This design was run with a modified .lib file in place of the original IHP SG13G2 PDK's. Gate delays, capacitances and power were changed (see the excerpt below), so these are not the results of the original IHP SG13G2. The PDK's .lef, .gds and wire RC files are unchanged.

`config.mk`:
```
export PLATFORM = ihp-sg13g2
export DESIGN_NAME = inst_fetch_unit
export DESIGN_NICKNAME = d
export VERILOG_FILES = /design/src/rtl/inst_fetch_unit.sv
export SDC_FILE = /design/constraint.sdc
export NUM_CORES = 1
export LEC_CHECK = 0
export BUFFER_PORTS_ARGS = -buffer_cell sg13g2_buf_2
export CORE_MARGIN = 20
export CORE_UTILIZATION = 52
export DETAILED_ROUTE_END_ITERATION = 10
export LIB_FILES = /design/modified/sg13g2_stdcell_typ_1p20V_25C.lib
export PLACE_DENSITY = 0.77
export SLEW_MARGIN = 10
export SYNTH_ARGS = -nofsm -noshare
export SYNTH_HDL_FRONTEND = slang
export SYNTH_SLANG_ARGS = --single-unit
```
`constraint.sdc`:
```
create_clock -name clk -period 1.2 [get_ports clk]
set_clock_uncertainty 0.1 [all_clocks]
set_input_delay 0.06 -clock clk [delete_from_list [all_inputs] [get_ports clk]]
set_output_delay 0.06 -clock clk [all_outputs]
set_load 0.005 [all_outputs]
```
`src/rtl/inst_fetch_unit.sv`:
```
// Instruction fetch front end: PC register, 1-cycle-latency imem requests, a DEPTH-entry
// prefetch queue with first-word fall-through, and branch redirect/flush.
module inst_fetch_unit #(
  parameter int unsigned          ADDR_W   = 32,
  parameter int unsigned          INST_W   = 32,
  parameter int unsigned          PC_STEP  = 4,
  parameter int unsigned          DEPTH    = 4,
  parameter logic [ADDR_W-1:0]    RESET_PC = '0,
  parameter logic [INST_W-1:0]    NOP_INST = INST_W'(32'h1000_0000)
) (
  input  logic                        clk,
  input  logic                        reset,
  output logic [ADDR_W-1:0]           imem_addr,
  output logic                        imem_req,
  input  logic [INST_W-1:0]           imem_inst,
  input  logic                        branch_taken,
  input  logic [ADDR_W-1:0]           branch_target,
  input  logic                        stall,
  output logic [INST_W-1:0]           inst_out,
  output logic [ADDR_W-1:0]           inst_pc,
  output logic                        inst_valid,
  output logic [$clog2(DEPTH):0]      queue_count
);

  localparam int unsigned PtrW    = $clog2(DEPTH);
  localparam int unsigned CntW    = PtrW + 1;
  localparam int unsigned CreditW = CntW + 1;

  logic [ADDR_W-1:0] pc_q, pc_d;
  logic              inflight_q, inflight_d;
  logic [ADDR_W-1:0] tag_pc_q, tag_pc_d;
  logic              tag_epoch_q, tag_epoch_d;
  logic              epoch_q, epoch_d;
  logic [PtrW-1:0]   wr_ptr_q, wr_ptr_d;
  logic [PtrW-1:0]   rd_ptr_q, rd_ptr_d;
  logic [CntW-1:0]   count_q, count_d;
  logic [INST_W-1:0] inst_mem_q [DEPTH];
  logic [ADDR_W-1:0] pc_mem_q   [DEPTH];

  logic [CreditW-1:0] credit_sum;
  logic               push;
  logic               pop;

  // Credit counts the in-flight request so a returning response always has a free slot.
  assign credit_sum = {1'b0, count_q} + CreditW'(inflight_q);
  assign imem_req   = reset & ~branch_taken & (credit_sum < CreditW'(DEPTH));
  assign imem_addr  = pc_q;

  // Responses from a previous flush epoch, or arriving during a flush, are dropped.
  assign push = inflight_q & ~branch_taken & (tag_epoch_q == epoch_q);
  assign pop  = inst_valid & ~stall & ~branch_taken;

  assign inst_valid  = (count_q != '0);
  assign inst_out    = inst_valid ? inst_mem_q[rd_ptr_q] : NOP_INST;
  assign inst_pc     = inst_valid ? pc_mem_q[rd_ptr_q] : '0;
  assign queue_count = count_q;

  always_comb begin
    pc_d        = pc_q;
    inflight_d  = inflight_q;
    tag_pc_d    = tag_pc_q;
    tag_epoch_d = tag_epoch_q;
    epoch_d     = epoch_q;
    wr_ptr_d    = wr_ptr_q;
    rd_ptr_d    = rd_ptr_q;
    count_d     = count_q;
    if (branch_taken) begin
      pc_d       = branch_target;
      inflight_d = 1'b0;
      epoch_d    = ~epoch_q;
      wr_ptr_d   = '0;
      rd_ptr_d   = '0;
      count_d    = '0;
    end else begin
      inflight_d = imem_req;
      if (imem_req) begin
        pc_d        = pc_q + ADDR_W'(PC_STEP);
        tag_pc_d    = pc_q;
        tag_epoch_d = epoch_q;
      end
      if (push) wr_ptr_d = wr_ptr_q + PtrW'(1);
      if (pop)  rd_ptr_d = rd_ptr_q + PtrW'(1);
      count_d = count_q + CntW'(push) - CntW'(pop);
    end
  end

  always_ff @(posedge clk or negedge reset) begin
    if (!reset) begin
      pc_q        <= RESET_PC;
      inflight_q  <= 1'b0;
      tag_pc_q    <= '0;
      tag_epoch_q <= 1'b0;
      epoch_q     <= 1'b0;
      wr_ptr_q    <= '0;
      rd_ptr_q    <= '0;
      count_q     <= '0;
    end else begin
      pc_q        <= pc_d;
      inflight_q  <= inflight_d;
      tag_pc_q    <= tag_pc_d;
      tag_epoch_q <= tag_epoch_d;
      epoch_q     <= epoch_d;
      wr_ptr_q    <= wr_ptr_d;
      rd_ptr_q    <= rd_ptr_d;
      count_q     <= count_d;
    end
  end

  always_ff @(posedge clk or negedge reset) begin
    if (!reset) begin
      for (int i = 0; i < DEPTH; i++) begin
        inst_mem_q[i] <= NOP_INST;
        pc_mem_q[i]   <= '0;
      end
    end else if (push) begin
      inst_mem_q[wr_ptr_q] <= imem_inst;
      pc_mem_q[wr_ptr_q]   <= tag_pc_q;
    end
  end

  a_count_bound: assert property (@(posedge clk) disable iff (!reset)
    count_q <= CntW'(DEPTH));

endmodule

```
`ihp-sg13g2_excerpts/config.mk`:
```
# Excerpt of ihp-sg13g2/config.mk
# A value set with ?= is a default, which the design's own settings replace.
export DONT_USE_CELLS += \
sg13g2_lgcp_1 \
sg13g2_sighold \
sg13g2_slgcp_1 \
sg13g2_dfrbp_2
export CORE_MARGIN ?= 17.5
export PLACE_DENSITY ?= 0.65
export MIN_ROUTING_LAYER    ?= Metal2
export MAX_ROUTING_LAYER    ?= Metal5
```
`ihp-sg13g2_excerpts/tech.lef`:
```
# Excerpt of ihp-sg13g2/lef/sg13g2_tech.lef
LAYER Metal1
  TYPE ROUTING ;
  DIRECTION HORIZONTAL ;
  PITCH 0.42 ;
  WIDTH 0.16 ;
END Metal1
LAYER Metal2
  TYPE ROUTING ;
  DIRECTION VERTICAL ;
  PITCH 0.48 ;
  WIDTH 0.20 ;
END Metal2
LAYER Metal3
  TYPE ROUTING ;
  DIRECTION HORIZONTAL ;
  PITCH 0.42 ;
  WIDTH 0.20 ;
END Metal3
LAYER Metal4
  TYPE ROUTING ;
  DIRECTION VERTICAL ;
  PITCH 0.48 ;
  WIDTH 0.20 ;
END Metal4
LAYER Metal5
  TYPE ROUTING ;
  DIRECTION HORIZONTAL ;
  PITCH 0.42 ;
  WIDTH 0.20 ;
END Metal5
# Excerpt of ihp-sg13g2/lef/sg13g2_stdcell.lef
SITE CoreSite
  CLASS CORE ;
  SIZE 0.48 BY 3.78 ;
END CoreSite
```
`ihp-sg13g2_excerpts/setRC.tcl`:
```
# Excerpt of ihp-sg13g2/setRC.tcl
# kohm/um and pF/um, for estimates until the routed wires are extracted.
set_layer_rc -layer Metal2 -resistance 2.53519E-03 -capacitance 1.69121E-04
set_layer_rc -layer Metal3 -resistance 1.54329E-03 -capacitance 1.82832E-04
set_layer_rc -layer Metal4 -resistance 6.31424E-04 -capacitance 1.66454E-04
set_layer_rc -layer Metal5 -resistance 6.84051E-04 -capacitance 8.57431E-05
set_wire_rc -signal -resistance 2.07259E-03 -capacitance 1.73072E-04
set_wire_rc -clock -resistance 2.48603E-03 -capacitance 1.44812E-04
```
`ihp-sg13g2_excerpts/modified/cells.lib`:
```
/* modified .lib (not the original values) */
/* Excerpt of the modified library that the flow read. It holds, for a selection of cell families,
   the type with the most instances after synthesis of the first run. It also covers part of the
   worst setup path after synthesis of the first run. Delay tables are given for some arcs of that
   path, cut to the rows and columns near its slews and loads. Where several tables fit an arc's
   edges, the slowest sets its delay; tables that set no delay on this path are left out. Further
   tables are examples, with their first few index points only. Everything else is left out. */
/* /design/modified/sg13g2_stdcell_typ_1p20V_25C.lib (modified) */
library (sg13g2_stdcell_typ_1p20V_25C) {
  delay_model : table_lookup;
  capacitive_load_unit (1,pf);
  leakage_power_unit : "1pW";
  time_unit : "1ns";
  voltage_unit : "1V";
  nom_voltage : 1.2;
  power_lut_template (POWER_7x7ds1) {
    variable_1 : input_transition_time;
    variable_2 : total_output_net_capacitance;
  }
  lu_table_template (TIMING_DELAY_7x7ds1) {
    variable_1 : input_net_transition;
    variable_2 : total_output_net_capacitance;
  }
  power_lut_template (passive_POWER_7x1ds1) {
    variable_1 : input_transition_time;
  }
  cell (sg13g2_a21oi_1) {
    area : 9.072;
    cell_leakage_power : 97.3055;
    pin (Y) {
      direction : "output";
      function : "!((A1*A2)+B1)";
      max_capacitance : 0.3;
      timing () {
        related_pin : "A1";
        timing_sense : negative_unate;
        timing_type : combinational;
        cell_rise (TIMING_DELAY_7x7ds1) {
          index_1 ("0.0186, 0.0966, 0.174");
          index_2 ("0.001, 0.0234");
          values ( \
            "0.0370591, 0.141175", \
            "0.0573918, 0.166818", \
            "0.0685219, 0.188377" \
          );
        }
      }
    }
    pin (A1) {
      direction : "input";
      capacitance : 0.00346601;
      rise_capacitance : 0.00343381;
      fall_capacitance : 0.00349821;
    }
    pin (A2) {
      direction : "input";
      capacitance : 0.00350691;
      rise_capacitance : 0.00356019;
      fall_capacitance : 0.00345363;
    }
    pin (B1) {
      direction : "input";
      capacitance : 0.00331003;
      rise_capacitance : 0.00339112;
      fall_capacitance : 0.00322896;
    }
  }
  cell (sg13g2_and2_1) {
    area : 9.072;
    cell_leakage_power : 92.1987;
    pin (X) {
      direction : "output";
      function : "(A*B)";
      max_capacitance : 0.3;
      timing () {
        related_pin : "A";
        timing_sense : positive_unate;
        timing_type : combinational;
        cell_rise (TIMING_DELAY_7x7ds1) {
          index_1 ("0.0186, 0.0966");
          index_2 ("0.001, 0.0234");
          values ( \
            "0.0470712, 0.0959082", \
            "0.0699259, 0.119454" \
          );
        }
      }
      internal_power () {
        related_pin : "B";
        rise_power (POWER_7x7ds1) {
          index_1 ("0.0186, 0.0966");
          index_2 ("0.001, 0.0234");
          values ( \
            "0.00834359, 0.00877333", \
            "0.00808036, 0.00846505" \
          );
        }
      }
    }
    pin (A) {
      direction : "input";
      capacitance : 0.00256799;
      rise_capacitance : 0.00256981;
      fall_capacitance : 0.00256615;
    }
    pin (B) {
      direction : "input";
      capacitance : 0.00256148;
      rise_capacitance : 0.00261539;
      fall_capacitance : 0.00250757;
    }
  }
  cell (sg13g2_buf_2) {
    area : 9.072;
    cell_leakage_power : 214.223;
    pin (X) {
      direction : "output";
      function : "A";
      max_capacitance : 0.6;
    }
    pin (A) {
      direction : "input";
      capacitance : 0.00267165;
      rise_capacitance : 0.00271626;
      fall_capacitance : 0.00262703;
    }
  }
  cell (sg13g2_buf_8) {
    area : 23.5872;
    pin (X) {
      direction : "output";
      function : "A";
      max_capacitance : 2.4;
      timing () {
        related_pin : "A";
        timing_sense : positive_unate;
        timing_type : combinational;
        cell_rise (TIMING_DELAY_7x7ds1) {
          index_1 ("0.0186, 0.0966, 0.174, 0.3294, 0.6408");
          index_2 ("0.001, 0.1872");
          values ( \
            "0.0586639, 0.135147", \
            "0.0983624, 0.17608", \
            "0.12419, 0.203969", \
            "0.161536, 0.246001", \
            "0.213028, 0.307527" \
          );
        }
      }
    }
    pin (A) {
      direction : "input";
      capacitance : 0.0087371;
      rise_capacitance : 0.00888303;
      fall_capacitance : 0.00859117;
    }
  }
  cell (sg13g2_dfrbpq_1) {
    area : 48.9888;
    cell_leakage_power : 627.935;
    pin (Q) {
      direction : "output";
      function : "IQ";
      max_capacitance : 0.3;
      timing () {
        related_pin : "CLK";
        timing_sense : non_unate;
        timing_type : rising_edge;
        cell_rise (TIMING_DELAY_7x7ds1) {
          index_1 ("0.0186, 0.0966");
          index_2 ("0.001, 0.0234, 0.039");
          values ( \
            "0.139118, 0.197185, 0.235736", \
            "0.172556, 0.231135, 0.269789" \
          );
        }
      }
    }
    pin (CLK) {
      direction : "input";
      capacitance : 0.00340671;
      rise_capacitance : 0.0036523;
      fall_capacitance : 0.00312018;
      internal_power () {
        rise_power (passive_POWER_7x1ds1) {
          index_1 ("0.0186, 0.0966, 0.174");
          values ( \
            "0.0209889, 0.0202549, 0.0203051" \
          );
        }
      }
    }
    pin (D) {
      direction : "input";
      capacitance : 0.00174613;
      rise_capacitance : 0.00173372;
      fall_capacitance : 0.00175856;
    }
    pin (RESET_B) {
      direction : "input";
      capacitance : 0.00625659;
      rise_capacitance : 0.00626881;
      fall_capacitance : 0.00624641;
    }
    ff (IQ,IQN) {
      clear : "RESET_B'";
      clocked_on : "CLK";
      next_state : "D";
    }
  }
  cell (sg13g2_inv_1) {
    area : 5.4432;
    cell_leakage_power : 71.1936;
    pin (Y) {
      direction : "output";
      function : "!(A)";
      max_capacitance : 0.3;
      timing () {
        related_pin : "A";
        timing_sense : negative_unate;
        timing_type : combinational;
        cell_rise (TIMING_DELAY_7x7ds1) {
          index_1 ("0.0186, 0.0966, 0.174");
          index_2 ("0.001, 0.0234");
          values ( \
            "0.0172743, 0.0713134", \
            "0.0334601, 0.106998", \
            "0.0415458, 0.135265" \
          );
        }
      }
    }
    pin (A) {
      direction : "input";
      capacitance : 0.00249468;
      rise_capacitance : 0.0025397;
      fall_capacitance : 0.00244967;
    }
  }
  cell (sg13g2_mux2_1) {
    area : 18.144;
    cell_leakage_power : 182.291;
    pin (X) {
      direction : "output";
      function : "(!S*A0)+(S*A1)";
      max_capacitance : 0.3;
      timing () {
        related_pin : "A0";
        timing_sense : positive_unate;
        timing_type : combinational;
        cell_rise (TIMING_DELAY_7x7ds1) {
          index_1 ("0.0186, 0.0966");
          index_2 ("0.001, 0.0234, 0.039");
          values ( \
            "0.0590995, 0.111927, 0.145133", \
            "0.0856657, 0.138743, 0.172021" \
          );
        }
      }
      internal_power () {
        related_pin : "S";
        rise_power (POWER_7x7ds1) {
          index_1 ("0.0186, 0.0966");
          index_2 ("0.001, 0.0234");
          values ( \
            "0.0173366, 0.0180636", \
            "0.0171622, 0.0178523" \
          );
        }
      }
    }
    pin (A0) {
      direction : "input";
      capacitance : 0.00278055;
      rise_capacitance : 0.00282301;
      fall_capacitance : 0.00273808;
    }
    pin (A1) {
      direction : "input";
      capacitance : 0.00288461;
      rise_capacitance : 0.0029269;
      fall_capacitance : 0.00284232;
    }
    pin (S) {
      direction : "input";
      capacitance : 0.00505031;
      rise_capacitance : 0.00509659;
      fall_capacitance : 0.00500403;
    }
  }
  cell (sg13g2_nand2_1) {
    area : 7.2576;
    cell_leakage_power : 82.0581;
    pin (Y) {
      direction : "output";
      function : "!(A*B)";
      max_capacitance : 0.3;
    }
    pin (A) {
      direction : "input";
      capacitance : 0.00363627;
      rise_capacitance : 0.00368883;
      fall_capacitance : 0.00358372;
    }
    pin (B) {
      direction : "input";
      capacitance : 0.00375243;
      rise_capacitance : 0.003901;
      fall_capacitance : 0.00360385;
    }
  }
  cell (sg13g2_nand4_1) {
    area : 10.8864;
    pin (Y) {
      direction : "output";
      function : "!(A*B*C*D)";
      max_capacitance : 0.3;
      timing () {
        related_pin : "B";
        timing_sense : negative_unate;
        timing_type : combinational;
        cell_fall (TIMING_DELAY_7x7ds1) {
          index_1 ("0.0186, 0.0966");
          index_2 ("0.001, 0.0234");
          values ( \
            "0.0541296, 0.18939", \
            "0.0737994, 0.213731" \
          );
        }
      }
    }
    pin (A) {
      direction : "input";
      capacitance : 0.0036175;
      rise_capacitance : 0.00365711;
      fall_capacitance : 0.00357787;
    }
    pin (B) {
      direction : "input";
      capacitance : 0.00379303;
      rise_capacitance : 0.00391479;
      fall_capacitance : 0.00367125;
    }
    pin (C) {
      direction : "input";
      capacitance : 0.00381663;
      rise_capacitance : 0.00395441;
      fall_capacitance : 0.00367885;
    }
    pin (D) {
      direction : "input";
      capacitance : 0.00377917;
      rise_capacitance : 0.0039328;
      fall_capacitance : 0.00362555;
    }
  }
  cell (sg13g2_nor2_1) {
    area : 7.2576;
    cell_leakage_power : 86.2404;
    pin (Y) {
      direction : "output";
      function : "!(A+B)";
      max_capacitance : 0.3;
    }
    pin (A) {
      direction : "input";
      capacitance : 0.00270621;
      rise_capacitance : 0.00268084;
      fall_capacitance : 0.00273157;
    }
    pin (B) {
      direction : "input";
      capacitance : 0.00259796;
      rise_capacitance : 0.00266357;
      fall_capacitance : 0.00253235;
    }
  }
  cell (sg13g2_nor4_2) {
    area : 21.7728;
    pin (Y) {
      direction : "output";
      function : "!(A+B+C+D)";
      max_capacitance : 0.6;
      timing () {
        related_pin : "A";
        timing_sense : negative_unate;
        timing_type : combinational;
        cell_rise (TIMING_DELAY_7x7ds1) {
          index_1 ("0.0186, 0.0966, 0.174");
          index_2 ("0.001, 0.0468");
          values ( \
            "0.112316, 0.389975", \
            "0.138027, 0.416241", \
            "0.154847, 0.435971" \
          );
        }
      }
    }
    pin (A) {
      direction : "input";
      capacitance : 0.0051254;
      rise_capacitance : 0.00506619;
      fall_capacitance : 0.00518461;
    }
    pin (B) {
      direction : "input";
      capacitance : 0.00508827;
      rise_capacitance : 0.00507283;
      fall_capacitance : 0.00510371;
    }
    pin (C) {
      direction : "input";
      capacitance : 0.00504813;
      rise_capacitance : 0.00507313;
      fall_capacitance : 0.00502313;
    }
    pin (D) {
      direction : "input";
      capacitance : 0.00492523;
      rise_capacitance : 0.00508963;
      fall_capacitance : 0.00476084;
    }
  }
  cell (sg13g2_o21ai_1) {
    area : 9.072;
    cell_leakage_power : 92.4472;
    pin (Y) {
      direction : "output";
      function : "!((A1+A2)*B1)";
      max_capacitance : 0.3;
      timing () {
        related_pin : "A2";
        timing_sense : negative_unate;
        timing_type : combinational;
        cell_rise (TIMING_DELAY_7x7ds1) {
          index_1 ("0.0186, 0.0966");
          index_2 ("0.001, 0.0234, 0.039");
          values ( \
            "0.0660867, 0.244491, 0.365822", \
            "0.0993241, 0.284751, 0.406479" \
          );
        }
      }
    }
    pin (A1) {
      direction : "input";
      capacitance : 0.00316926;
      rise_capacitance : 0.00325633;
      fall_capacitance : 0.00308218;
    }
    pin (A2) {
      direction : "input";
      capacitance : 0.00314016;
      rise_capacitance : 0.00331589;
      fall_capacitance : 0.00296444;
    }
    pin (B1) {
      direction : "input";
      capacitance : 0.00301705;
      rise_capacitance : 0.00310164;
      fall_capacitance : 0.00293246;
    }
  }
  cell (sg13g2_or3_1) {
    area : 12.7008;
    cell_leakage_power : 147.527;
    pin (X) {
      direction : "output";
      function : "(A+B+C)";
      max_capacitance : 0.3;
      timing () {
        related_pin : "A";
        timing_sense : positive_unate;
        timing_type : combinational;
        cell_rise (TIMING_DELAY_7x7ds1) {
          index_1 ("0.0186, 0.0966");
          index_2 ("0.001, 0.0234");
          values ( \
            "0.0484173, 0.0991478", \
            "0.0790815, 0.130108" \
          );
        }
      }
    }
    pin (A) {
      direction : "input";
      capacitance : 0.0025164;
      rise_capacitance : 0.00252667;
      fall_capacitance : 0.00250615;
    }
    pin (B) {
      direction : "input";
      capacitance : 0.0024518;
      rise_capacitance : 0.00248745;
      fall_capacitance : 0.00241615;
    }
    pin (C) {
      direction : "input";
      capacitance : 0.00233099;
      rise_capacitance : 0.00242441;
      fall_capacitance : 0.00223758;
    }
  }
  cell (sg13g2_xor2_1) {
    area : 14.5152;
    cell_leakage_power : 157.094;
    pin (X) {
      direction : "output";
      function : "(A^B)";
      max_capacitance : 0.3;
      timing () {
        related_pin : "B";
        timing_sense : positive_unate;
        timing_type : combinational;
        when : "!A";
        cell_fall (TIMING_DELAY_7x7ds1) {
          index_1 ("0.0186, 0.0966, 0.174");
          index_2 ("0.001, 0.0234, 0.039");
          values ( \
            "0.0833934, 0.146132, 0.182379", \
            "0.115543, 0.17977, 0.216327", \
            "0.137436, 0.203279, 0.240273" \
          );
        }
      }
    }
    pin (A) {
      direction : "input";
      capacitance : 0.0053431;
      rise_capacitance : 0.00540669;
      fall_capacitance : 0.0052795;
    }
    pin (B) {
      direction : "input";
      capacitance : 0.00477612;
      rise_capacitance : 0.0048516;
      fall_capacitance : 0.00470064;
    }
  }
}
```
(results with the modified .lib)
# The excerpt's cells in the synthesized netlist of the first run
[synth_cell_usage]
columns = ["lib_cell", "n", "total_area_um2"]
rows = [
  ["dfrbpq_1", 330, 16166.3],
  ["mux2_1", 293, 5316.2],
  ["and2_1", 69, 626.0],
  ["buf_2", 43, 390.1],
  ["nand2_1", 40, 290.3],
  ["o21ai_1", 29, 263.1],
  ["xor2_1", 22, 319.3],
  ["nand4_1", 18, 196.0],
  ["nor2_1", 10, 72.6],
  ["inv_1", 5, 27.2],
  ["a21oi_1", 4, 36.3],
  ["buf_8", 3, 70.8],
  ["nor4_2", 1, 21.8],
  ["or3_1", 1, 12.7],
  ["other types (13)", 144, 3247.8],
  ["total", 1012, 27056.3],
]

# Cell delays on the worst setup path before layout of the first run
# OpenSTA, ideal clock, no wires.
[synth_launch]
path_kind = "flip-flop to flip-flop"
launch_clk_at_ns = 0.0000
[synth_arcs]
columns = ["lib_cell", "pins", "edge_in_out", "in_slew_ns", "fanout", "load_cap_pF", "arc_delay_ns", "t_out_ns"]
rows = [
  ["dfrbpq_1", "CLK to Q", "rise to rise", 0.0000, 2, 0.0139, 0.1645, 0.1645],
  ["buf_8", "A to X", "rise to rise", 0.0593, 6, 0.0226, 0.0883, 0.2528],
  ["nand4_1", "B to Y", "rise to fall", 0.0280, 2, 0.0079, 0.0982, 0.3510],
  ["nor4_2", "A to Y", "fall to rise", 0.0959, 5, 0.0231, 0.2720, 0.6230],
  ["buf_8", "A to X", "rise to rise", 0.2571, 10, 0.0387, 0.1608, 0.7838],
  ["nand4_1", "B to Y", "rise to fall", 0.0450, 1, 0.0047, 0.0834, 0.8672],
  ["xor2_1", "B to X", "fall to fall", 0.0799, 1, 0.0030, 0.1143, 0.9815],
  ["o21ai_1", "A2 to Y", "fall to rise", 0.0509, 1, 0.0017, 0.0858, 1.0673],
]
[synth_capture]
arrival_ns = 1.0673
t_required_ns = 0.9823
path_slack_ns = -0.0849

(results with the modified .lib)
==> impl_table.tex, run 1 <==
\begin{tabular}{lr}
\hline
Metric & Value \\
\hline
\multicolumn{2}{l}{\textbf{Outcome}} \\
Result of the run & finished, violations left \\
Violated checks & negative setup slack \\
\multicolumn{2}{l}{\textbf{Critical path}} \\
WP data arrival & between 1 and 1.5 ns \\
Crit. End Element & output pin \\
Largest fanout on the critical path & 6 \\
Setup CP Type & reg -> out \\
Crit path launch type & flop \\
Worst path required time & about 1.0 ns \\
\multicolumn{2}{l}{\textbf{Placement}} \\
Placed instance area & approximately 30000 um\^{}2 \\
Placer congestion estimate & 0.5379 \\
I/O Buffers & 168 \\
HPWL after detailed placement & about 38000 um \\
\multicolumn{2}{l}{\textbf{STA}} \\
Shortest period the worst path allows & roughly 1.3 ns \\
PnR worst setup slack & -0.09996 ns \\
Measured slew at the worst slew-check pin & 0.2946 ns \\
Worst rel slew slack & 0.8825 \\
Final worst-path cycle share & 1.083 \\
Final setup violation count & approximately 120 \\
Number of max-fanout violations in the final report & 0 \\
Top achievable clock speed & 769.3 MHz \\
Hold Vio Cnt, Final & 0 \\
RSZ-0062 raised after global routing & yes \\
Worst Hold Margin & roughly 0.095 ns \\
Max-slew violations & 0 \\
\multicolumn{2}{l}{\textbf{Min path}} \\
Type of the worst min-delay path & in -> async \\
\multicolumn{2}{l}{\textbf{Final layout}} \\
Area added between synthesis and finish & 32.40\% \\
Net count, final & 1554 \\
Utilization of the core after routing & 0.7060 \\
Share of cells above drive strength 1 & 0.2629 \\
Final cell area excluding filler cells & 35820 um\^{}2 \\
Number of antenna cells inserted & 0 \\
\multicolumn{2}{l}{\textbf{Clock tree}} \\
H-tree Lvls & 3 \\
Root Driver & sg13g2\_buf\_8 \\
Worst-case clock buffer depth & 3 \\
Clock net sink count & 330 \\
Clock insertion delay at the later pin of the skew report & around 0.34 ns \\
Clock transition at path regs & 0.03 ns \\
CTS tree & done \\
Num CTS Buffers & 51 \\
\multicolumn{2}{l}{\textbf{Logic synthesis}} \\
List of most frequent post-synthesis cells & 330 x sg13g2\_dfrbpq\_1, 293 x sg13g2\_mux2\_1, 69 x sg13g2\_and2\_1 \\
Syn. warnings & 1 \\
Count of unique library cells instantiated by Yosys & 27 \\
Seq/Total Area, Yosys & 0.5975 \\
Number of storage elements in the synthesis netlist & 330 \\
Net count after synthesis & roughly 1100 \\
Post-Synthesis Cells & about 1000 \\
Average instance area after synthesis & between 20 and 30 um\^{}2 \\
Leading register cell type out of synthesis & sg13g2\_dfrbpq\_1 \\
Cell taking the most area after synthesis & sg13g2\_dfrbpq\_1 \\
Library cell with the highest instance count after synthesis & sg13g2\_dfrbpq\_1 \\
Share of the synthesized area in the top cell type & 0.5975 \\
Synthesized area & about 27000 um\^{}2 \\
Cell types occupying the most area after synthesis & sg13g2\_dfrbpq\_1 60\%, sg13g2\_mux2\_1 20\%, sg13g2\_mux4\_1 9.0\% \\
\multicolumn{2}{l}{\textbf{Power and ir drop}} \\
Total power draw & roughly 55 mW \\
Power density cells & 1541 nW/um\^{}2 \\
Proportion of power drawn by flip-flops and latches & 0.637 \\
Sw Ratio & 0.1167 \\
Leak Pwr & between 1000 and 1500 nW \\
Cell internal power dissipation & between 40 and 50 mW \\
Combinational cell fraction of total power & 0.153 \\
IR Drop Worst-Case VDD & 22.48 mV \\
Power share of the clock group & 0.210 \\
Total net switching power & about 6.4 mW \\
\multicolumn{2}{l}{\textbf{Drt}} \\
Detail Route Metal4 WL & approximately 940 um \\
Wire length on Metal2 & just under 30000 um \\
Routed length per instance & between 30 and 40 um \\
Remaining routing DRC violations & 0 \\
1st-iter DRT viols & a little under 500 \\
Routed via count & between 9000 and 10000 \\
Number of antenna-violating nets in the routed design & 0 \\
Routed wire length & 53380 um \\
Metal3 WL post-DR & approximately 24000 um \\
Per-cell via count in the routed design & 6.469 \\
1st-pass router iterations & 4 \\
\multicolumn{2}{l}{\textbf{Global routing}} \\
Wire length of the first global-routing pass & around 80000 um \\
Largest net degree at the start of global routing & 9 \\
Number of global-route vias before repair & $\sim$11000 \\
Antenna violations before repair & 0 \\
Global route total overflow & 0 \\
Overall routing resource usage & 0.09382 \\
\multicolumn{2}{l}{\textbf{Floorplan}} \\
Y dimension of the die & around 270 um \\
Inserted tap cell count & 0 \\
Number of placement rows & 59 \\
Area inside the core boundary & just over 50000 um\^{}2 \\
Num ports & between 150 and 200 \\
Starting utilization of the core area & 0.5332 \\
Width of the die & about 270 um \\
Area of the die & roughly 70000 um\^{}2 \\
\multicolumn{2}{l}{\textbf{Job}} \\
Max-cap violations & 0 \\
\hline
\end{tabular}
[final timing paths]
| path | start | end | slack, ns | depth (start not counted) |
|---|---|---|---|---|
| min reg2reg | inst_mem_q[28]$_DFFE_PN1P_ | inst_mem_q[28]$_DFFE_PN1P_ | 0.16 | 2 |
| min in group clk | branch_taken | imem_addr[4]$_DFFE_PN0P_ | 0.10 | 5 |
| min | reset | pc_mem_q[90]$_DFFE_PN0P_ | 0.1 | 3 |
| max | queue_count[1]$_DFF_PN0_ | inst_pc[20] | -0.1 | 6 |
| max in group asynchronous | reset | pc_mem_q[83]$_DFFE_PN0P_ | 0.27 | 5 |
| max reg2reg | imem_addr[8]$_DFFE_PN0P_ | imem_addr[12]$_DFFE_PN0P_ | -0.06 | 7 |
[repair_timing]
action / 4_1_cts / 5_1_grt
setup buffers: 19 / 28
endpoints found under the setup margin: 141 / 287
pin swaps: 22 / 22
hold endpoints to repair: 165 / 0
hold buffers: 68 / 0
resized for setup: 90 / 99
[cells in the final DEF (no fill, tap or decap), drive strengths merged]
master       netlist  layout
mux4              64      64
nand2b             2       2
nand2             40      40
buf               75     485
nand4             18      18
nor2b              2       2
and3               2       2
a21oi              4       4
and4               4       4
or3                1       1
xor2              22      22
and2              69      69
xnor2             12      12
nor2              10      10
dlygate4sd3        0      68
nor4               4       4
mux2             293     293
nand3             14      14
inv                5       6
o21ai             29      29
dfrbpq           330     330
nand3b             1       1
a21o               3       3
nor3               8       8
[routing by layer]
| metal | global-route usage | share of wire | vias up |
|---|---|---|---|
| Metal5 | 0 | 0 | - |
| Metal4 | 0 | 0.018 | 0 |
| Metal3 | 0.1507 | 0.44 | 115 |
| Metal2 | 0.2331 | 0.54 | 4569 |
| Metal1 | - | - | 4962 |
[registers in the layout, indices dropped and copies added, names as in the netlist]
| register | flops |
|---|---|
| wr_ptr_q | 2 |
| tag_epoch_q | 1 |
| tag_pc_q | 32 |
| queue_count | 3 |
| inst_mem_q | 128 |
| rd_ptr_q | 2 |
| pc_mem_q | 128 |
| imem_addr | 32 |
| epoch_q | 1 |
| inflight_q | 1 |
[worst max-delay path: stages (launching register included)]
cell and delay (ns):
sg13g2_dfrbpq_2 0.17, sg13g2_buf_8 0.08, sg13g2_or3_2 0.20, sg13g2_buf_8 0.12, sg13g2_buf_16 0.08, sg13g2_and2_1 0.05, sg13g2_buf_2 0.08
[stage by stage]
stage,worst slack (ns),TNS [ns],instances
2_1_floorplan,-0.02611,-0.1024,1012
3_3_place_gp,-0.03122,-0.1160,1322
3_5_place_dp,-0.05026,-1.287,1322
4_1_cts,-0.1259,-8.541,1467
5_1_grt,-0.1798,-18.94,1491
6_report,-0.09996,-6.774,1491
[cells by family (layout without fill, tap and decap cells)]
kind of cell              Yosys count  count (layout)  synth area share
muxes                             357             357            0.2866
DFF                               330             330            0.5975
and+or+nand+nor                   175             175           0.05935
buffers and inverters              80             559           0.02582
AOI/OAI and AO/OA                  36              36           0.01247
xor gates and xnor gates           34              34           0.01824
[final cells by class]
cell class / instances / area (um^2)
sequential: 330 / 16190
fill: 1886 / 14920
multi-input combinational: 602 / 10280
timing repair buffer: 496 / 6920
clock buffer: 57 / 2390
inverter: 5 / 27.22
clock inverter: 1 / 18.14
[power by group through the flow]
| stage | clock [mW] | sequential (mW) | combinational (mW) |
|---|---|---|---|
| 4_1_cts | 11.6 | 35.1 | 8.06 |
| 6_report | 11.6 | 35.1 | 8.45 |
| 3_5_place_dp | 0 | 35.3 | 7.24 |
| 3_3_place_gp | 0 | 35.3 | 7.17 |
| 5_1_grt | 12.0 | 35.3 | 8.84 |
| 2_1_floorplan | 0 | 35.0 | 5.51 |
Power figures use the tool's default switching activity.
==> inputs of run 2 (changes only) <==
--- a/config.mk
+++ b/config.mk
@@ -6,11 +6,13 @@
 export NUM_CORES = 1
 export LEC_CHECK = 0
 export BUFFER_PORTS_ARGS = -buffer_cell sg13g2_buf_2
+export CELL_PAD_IN_SITES_DETAIL_PLACEMENT = 0
+export CELL_PAD_IN_SITES_GLOBAL_PLACEMENT = 1
 export CORE_MARGIN = 20
-export CORE_UTILIZATION = 52
+export CORE_UTILIZATION = 45
 export DETAILED_ROUTE_END_ITERATION = 10
 export LIB_FILES = /design/modified/sg13g2_stdcell_typ_1p20V_25C.lib
-export PLACE_DENSITY = 0.77
+export PLACE_DENSITY_LB_ADDON = 0.1
 export SLEW_MARGIN = 10
 export SYNTH_ARGS = -nofsm -noshare
 export SYNTH_HDL_FRONTEND = slang
(results with the modified .lib)
==> run 2 against run 1 <==
Effect of this change:
- non-clock buffer count up 6
- largest power group unchanged
- the flow still finishes with violations (negative setup slack)
- maximum frequency grew 1.6%
- total power fell by 0.63%
- clock power about the same
- global-route usage down 1.3 points
- die area is 13% higher
- critical endpoint is now inst_out[18]
- sequential power is essentially flat
==> impl_table.tex, run 2 (synthesis results as in run 1) <==
\begin{tabular}{lr}
\hline
Metric & Value \\
\hline
\multicolumn{2}{l}{\textbf{Outcome}} \\
Result of the run & finished, violations left \\
Violated checks & negative setup slack \\
\multicolumn{2}{l}{\textbf{Final layout}} \\
Area added between synthesis and finish & 32.20\% \\
Share of cells above drive strength 1 & 0.2659 \\
Most common cell after layout, fill and taps aside & sg13g2\_dfrbpq\_1 \\
Net count, final & roughly 1600 \\
Number of antenna cells inserted & 0 \\
Leading cell types in the layout, fill and taps excluded & 321 x sg13g2\_dfrbpq\_1, 293 x sg13g2\_mux2\_1, 200 x sg13g2\_buf\_2 \\
Registers with the most flip-flops & inst\_mem\_q (128), pc\_mem\_q (128) \\
Utilization of the core after routing & 0.6040 \\
\multicolumn{2}{l}{\textbf{Floorplan}} \\
Area of the die & 81340 um\^{}2 \\
Y dimension of the die & approximately 290 um \\
Num ports & roughly 170 \\
Number of placement rows & 64 \\
Inserted tap cell count & 0 \\
Starting utilization of the core area & 0.4569 \\
Area inside the core boundary & 59220 um\^{}2 \\
Width of the die & 285.2 um \\
\multicolumn{2}{l}{\textbf{Clock tree}} \\
CTS tree & done \\
Worst-case clock buffer depth & 3 \\
Root Driver & sg13g2\_buf\_8 \\
Clock net sink count & 330 \\
Clock transition at path regs & $\sim$0.030 ns \\
Clock insertion delay at the later pin of the skew report & around 0.34 ns \\
Num CTS Buffers & 51 \\
H-tree Lvls & 3 \\
\multicolumn{2}{l}{\textbf{Critical path}} \\
WP data arrival & around 1.1 ns \\
Slowest Stage Delay on Critical Path & roughly 0.20 ns \\
Crit path launch type & flop \\
CP max stage cell & sg13g2\_dfrbpq\_2 \\
Setup CP Type & reg -> out \\
Worst path required time & approximately 1.0 ns \\
Critical-path cell list & buf\_8 -> buf\_4 -> mux4\_1 -> and2\_1 -> buf\_2 \\
Largest fanout on the critical path & 7 \\
Crit. End Element & output pin \\
\multicolumn{2}{l}{\textbf{Drt}} \\
Per-cell via count in the routed design & around 6.2 \\
1st-pass router iterations & 4 \\
Remaining routing DRC violations & 0 \\
Routed length per instance & 33.75 um \\
Routed via count & between 9000 and 10000 \\
1st-iter DRT viols & just under 300 \\
Routed wire length & just over 50000 um \\
Number of antenna-violating nets in the routed design & 0 \\
\multicolumn{2}{l}{\textbf{Placement}} \\
I/O Buffers & approximately 170 \\
Placer congestion estimate & 0.5390 \\
HPWL after detailed placement & between 30000 and 40000 um \\
\multicolumn{2}{l}{\textbf{STA}} \\
Final setup violation count & 115 \\
Worst rel slew slack & 0.8866 \\
PnR worst setup slack & -0.07946 ns \\
RSZ-0062 raised after global routing & yes \\
Top achievable clock speed & just under 800 MHz \\
Final worst-path cycle share & 1.066 \\
Shortest period the worst path allows & 1.279 ns \\
Max-slew violations & 0 \\
Number of max-fanout violations in the final report & 0 \\
Hold Vio Cnt, Final & 0 \\
Measured slew at the worst slew-check pin & between 0.2 and 0.3 ns \\
\multicolumn{2}{l}{\textbf{Global routing}} \\
Number of global-route vias before repair & 10660 \\
Global route total overflow & 0 \\
Wire length of the first global-routing pass & slightly below 80000 um \\
Largest net degree at the start of global routing & 9 \\
Antenna violations before repair & 0 \\
Overall routing resource usage & 0.08058 \\
\multicolumn{2}{l}{\textbf{Job}} \\
Max-cap violations & 0 \\
\multicolumn{2}{l}{\textbf{Min path}} \\
Type of the worst min-delay path & in -> reg \\
\multicolumn{2}{l}{\textbf{Power and ir drop}} \\
IR Drop Worst-Case VDD & about 24 mV \\
Total power draw & $\sim$55 mW \\
Power density cells & between 1500 and 2000 nW/um\^{}2 \\
Leak Pwr & around 1900 nW \\
\hline
\end{tabular}
[run 2: cell count changes in the layout (fill, tap and decap cells not counted), sizes merged]
cell | previous run | this run
dlygate4sd3 | 68 | 66
buf | 485 | 493
[run 2: path summary, 6_finish.rpt]
| kind | startpoint | end | slack, ns | cells past startpoint |
|---|---|---|---|---|
| hold / removal | branch_taken | imem_addr[22]$_DFFE_PN0P_ | 0.06 | 5 |
| max in group asynchronous | reset | inst_mem_q[42]$_DFFE_PN0P_ | 0.27 | 6 |
| min in group asynchronous | reset | tag_pc_q[29]$_DFFE_PN0P_ | 0.15 | 4 |
| setup / recovery | rd_ptr_q[0]$_DFFE_PN0P_ | inst_out[18] | -0.08 | 5 |
| setup reg to reg | queue_count[2]$_DFF_PN0_ | imem_addr[12]$_DFFE_PN0P_ | -0.08 | 7 |
| hold reg to reg | inst_mem_q[28]$_DFFE_PN1P_ | inst_mem_q[28]$_DFFE_PN1P_ | 0.16 | 2 |
[run 2: critical path, delay by kind of cell, from the launching register on]
family,cells,cell delay [ns]
simple gates,1,0.06
buf+inv,3,0.32
mux,1,0.20
flops,1,0.20
[run 2: cell type report]
| type | instances | area [um^2] |
|---|---|---|
| fillers | 2735 | 23450 |
| repair buffers | 502 | 6884 |
| clock inverters | 1 | 18.14 |
| multi-input cells | 602 | 10270 |
| flip-flops and latches | 330 | 16180 |
| clock buffers | 57 | 2390 |
| inverters | 5 | 27.22 |
[run 2: routing by layer]
| layer | routed length (um) | GRT usage | vias up |
|---|---|---|---|
| Metal1 | - | - | 4983 |
| Metal2 | 26430 | 0.1898 | 4270 |
| Metal3 | 23930 | 0.1376 | 22 |
| Metal4 | 164 | 0 | 0 |
| Metal5 | 0 | 0 | - |
[run 2: what timing repair did]
| item | in CTS | in global routing |
|---|---|---|
| endpoints found under the hold margin | 166 | 0 |
| pin swaps | 15 | 17 |
| setup endpoints to repair | 246 | 329 |
| hold buffers | 66 | 0 |
| resized for setup | 87 | 74 |
| setup buffers | 17 | 28 |
[run 2: per-stage QoR]
stage	hold WS, ns	setup WS [ns]	cells	setup TNS (ns)	cell area [um^2]
after floorplan	0.04490	-0.02611	1012	-0.1024	27060
after global placement	0.1281	-0.07323	1330	-5.251	30480
after detailed placement	0.1264	-0.1053	1331	-7.292	30490
after CTS	0.03493	-0.1303	1472	-7.200	34800
after global routing	0.05140	-0.1769	1497	-19.21	35770
final	0.06189	-0.07946	1497	-4.353	35770
[run 2: power by group]
group	total, mW	switching [mW]	internal, mW
clock	11.6	3.48	8.07
combinational	8.20	1.87	6.32
sequential	35.1	0.881	34.2
total	54.8	6.24	48.6
==> inputs of run 3 (changes only) <==
==> constraint.sdc (replaced) <==
create_clock -name clk -period 1.2 [get_ports clk]
set_clock_uncertainty 0.1 [all_clocks]
set_input_delay 0.18 -clock clk [delete_from_list [all_inputs] [get_ports clk]]
set_output_delay 0.18 -clock clk [all_outputs]
set_load 0.005 [all_outputs]
(results with the modified .lib)
==> run 3 against run 2 <==
Effect of this change:
- the flow still finishes with violations (negative setup slack)
- setup slack got worse by 0.16 ns
- first-iteration DRC count is 22% higher
- global-route usage grew 0.16 points
- sequential share of layout area is 0.85 points lower
- non-clock buffer count is 23 higher
- register-to-register slack worse by 0.02 ns
- worst hold slack better by 0.056 ns
- core utilization increased by 1.1 points
- combinational power is 1% higher
- cell count is 1.5% higher
- critical endpoint is now inst_pc[22]
- highest routed layer is now Metal5
==> impl_table.tex, run 3 (synthesis results as in run 1) <==
\begin{tabular}{lr}
\hline
Metric & Value \\
\hline
\multicolumn{2}{l}{\textbf{Outcome}} \\
Result of the run & finished, violations left \\
Violated checks & negative setup slack \\
\multicolumn{2}{l}{\textbf{STA}} \\
RSZ-0062 raised after global routing & yes \\
Max-slew violations & 0 \\
Number of max-fanout violations in the final report & 0 \\
Measured slew at the worst slew-check pin & between 0.2 and 0.3 ns \\
PnR worst setup slack & -0.2407 ns \\
Worst rel slew slack & 0.8823 \\
Final TNS setup & -15.99 ns \\
Hold Vio Cnt, Final & 0 \\
Shortest period the worst path allows & $\sim$1.4 ns \\
Top achievable clock speed & around 690 MHz \\
Final worst-path cycle share & 1.201 \\
Final setup violation count & around 200 \\
\multicolumn{2}{l}{\textbf{Global routing}} \\
Antenna violations before repair & 0 \\
Largest net degree at the start of global routing & 9 \\
Overall routing resource usage & 0.08216 \\
Global route total overflow & 0 \\
Number of global-route vias before repair & between 10000 and 15000 \\
Wire length of the first global-routing pass & between 70000 and 80000 um \\
\multicolumn{2}{l}{\textbf{Drt}} \\
Routed wire length & just over 50000 um \\
Per-cell via count in the routed design & about 6.2 \\
Routed via count & 9424 \\
Routed length per instance & approximately 34 um \\
Metal3 WL post-DR & roughly 25000 um \\
Number of antenna-violating nets in the routed design & 0 \\
1st-pass router iterations & 6 \\
Wire length on Metal2 & 26630 um \\
1st-iter DRT viols & 354 \\
Detail Route Metal4 WL & 287 um \\
Remaining routing DRC violations & 0 \\
\multicolumn{2}{l}{\textbf{Clock tree}} \\
CTS tree & done \\
Clock insertion delay at the later pin of the skew report & $\sim$0.35 ns \\
Worst-case clock buffer depth & 3 \\
Clock net sink count & 330 \\
H-tree Lvls & 3 \\
Root Driver & sg13g2\_buf\_8 \\
Clock transition at path regs & approximately 0.03 ns \\
Num CTS Buffers & 51 \\
\multicolumn{2}{l}{\textbf{Critical path}} \\
Crit path launch type & flop \\
Logic depth of the worst register-to-register path & 10 \\
WP data arrival & between 1 and 1.5 ns \\
Crit. End Element & output pin \\
Worst path required time & just over 0.9 ns \\
Largest fanout on the critical path & 8 \\
Setup CP Type & reg -> out \\
\multicolumn{2}{l}{\textbf{Final layout}} \\
Registers with the most flip-flops & inst\_mem\_q (128), pc\_mem\_q (128) \\
Final cell area excluding filler cells & 36440 um\^{}2 \\
Net count, final & 1583 \\
Share of cells above drive strength 1 & 0.2684 \\
Filler cells & about 2700 \\
Footprint of the multi-input gates & between 10000 and 15000 um\^{}2 \\
Register cell area after layout & 16180 um\^{}2 \\
Most common cell after layout, fill and taps aside & sg13g2\_dfrbpq\_1 \\
Leading cell types in the layout, fill and taps excluded & 324 x sg13g2\_dfrbpq\_1, 293 x sg13g2\_mux2\_1, 208 x sg13g2\_buf\_2 \\
Number of antenna cells inserted & 0 \\
Area added between synthesis and finish & 34.68\% \\
\multicolumn{2}{l}{\textbf{Job}} \\
Max-cap violations & 0 \\
\multicolumn{2}{l}{\textbf{Floorplan}} \\
Num ports & between 150 and 200 \\
Number of placement rows & 64 \\
Inserted tap cell count & 0 \\
Area inside the core boundary & 59220 um\^{}2 \\
Y dimension of the die & approximately 290 um \\
Width of the die & 285.2 um \\
Area of the die & roughly 81000 um\^{}2 \\
Starting utilization of the core area & 0.4569 \\
\multicolumn{2}{l}{\textbf{Placement}} \\
Placer congestion estimate & 0.5380 \\
HPWL after detailed placement & around 38000 um \\
I/O Buffers & approximately 170 \\
Placed instance area & around 31000 um\^{}2 \\
\multicolumn{2}{l}{\textbf{Power and ir drop}} \\
IR Drop Worst-Case VDD & between 20 and 25 mV \\
Power density cells & $\sim$1500 nW/um\^{}2 \\
Leak Pwr & 1853 nW \\
\multicolumn{2}{l}{\textbf{Min path}} \\
Type of the worst min-delay path & in -> async \\
\hline
\end{tabular}
## run 3: power breakdown
| part | internal (mW) | switching [mW] | total, mW |
|---|---|---|---|
| Clock | 8.07 | 3.52 | 11.6 |
| Sequential | 34.2 | 0.886 | 35.1 |
| Combinational | 6.40 | 1.91 | 8.30 |
## run 3: worst paths after layout
path | startpoint | endpoint | slack [ns]
max | queue_count[0]$_DFF_PN0_ | inst_pc[22] | -0.24
min in group clk | branch_taken | imem_addr[22]$_DFFE_PN0P_ | 0.13
min reg2reg | inst_mem_q[113]$_DFFE_PN0P_ | inst_mem_q[113]$_DFFE_PN0P_ | 0.16
max reg2reg | queue_count[2]$_DFF_PN0_ | imem_addr[30]$_DFFE_PN0P_ | -0.10
max in group asynchronous | reset | pc_mem_q[44]$_DFFE_PN0P_ | 0.09
min | reset | tag_pc_q[23]$_DFFE_PN0P_ | 0.12
## run 3: worst max-delay path, stage by stage, from the launching register on
cell and delay [ns]:
sg13g2_dfrbpq_1 0.17, sg13g2_buf_8 0.09, sg13g2_or3_2 0.21, sg13g2_buf_1 0.11, sg13g2_buf_8 0.09, sg13g2_and2_2 0.07, sg13g2_buf_8 0.07
## run 3: what timing repair did
action	CTS	global route
endpoints found under the hold margin	161	0
setup endpoints to repair	321	374
hold buffers	65	0
gates resized for setup	62	98
pin swaps	15	24
setup buffers	28	30
## run 3: final cells by class
class	count	share of cell area
clock inverters	1	0.0004979
inverters	5	0.0007469
clock buffers	57	0.06558
repair buffers	525	0.2076
flip-flops and latches	330	0.4440
multi-input cells	602	0.2816
## run 3: routing by layer
layer   part of all wire  GRT usage
Metal2              0.52     0.1915
Metal3              0.48     0.1419
Metal4            0.0056          0
Metal5           0.00012          0
## run 3: through the flow
| stage | power, mW | hold slack, ns | setup slack, ns | instances | util |
|---|---|---|---|---|---|
| 3_3_place_gp | 42.81 | 0.1512 | -0.1586 | 1342 | 0.5214 |
| 3_5_place_dp | 42.85 | 0.1593 | -0.4186 | 1344 | 0.5216 |
| 5_1_grt | 56.05 | 0.08264 | -0.3349 | 1520 | 0.6153 |
| 4_1_cts | 54.86 | 0.08390 | -0.2894 | 1493 | 0.5939 |
| 2_1_floorplan | 40.55 | 0.1390 | -0.02611 | 1012 | - |
| 6_report | 54.98 | 0.1184 | -0.2407 | 1520 | 0.6153 |
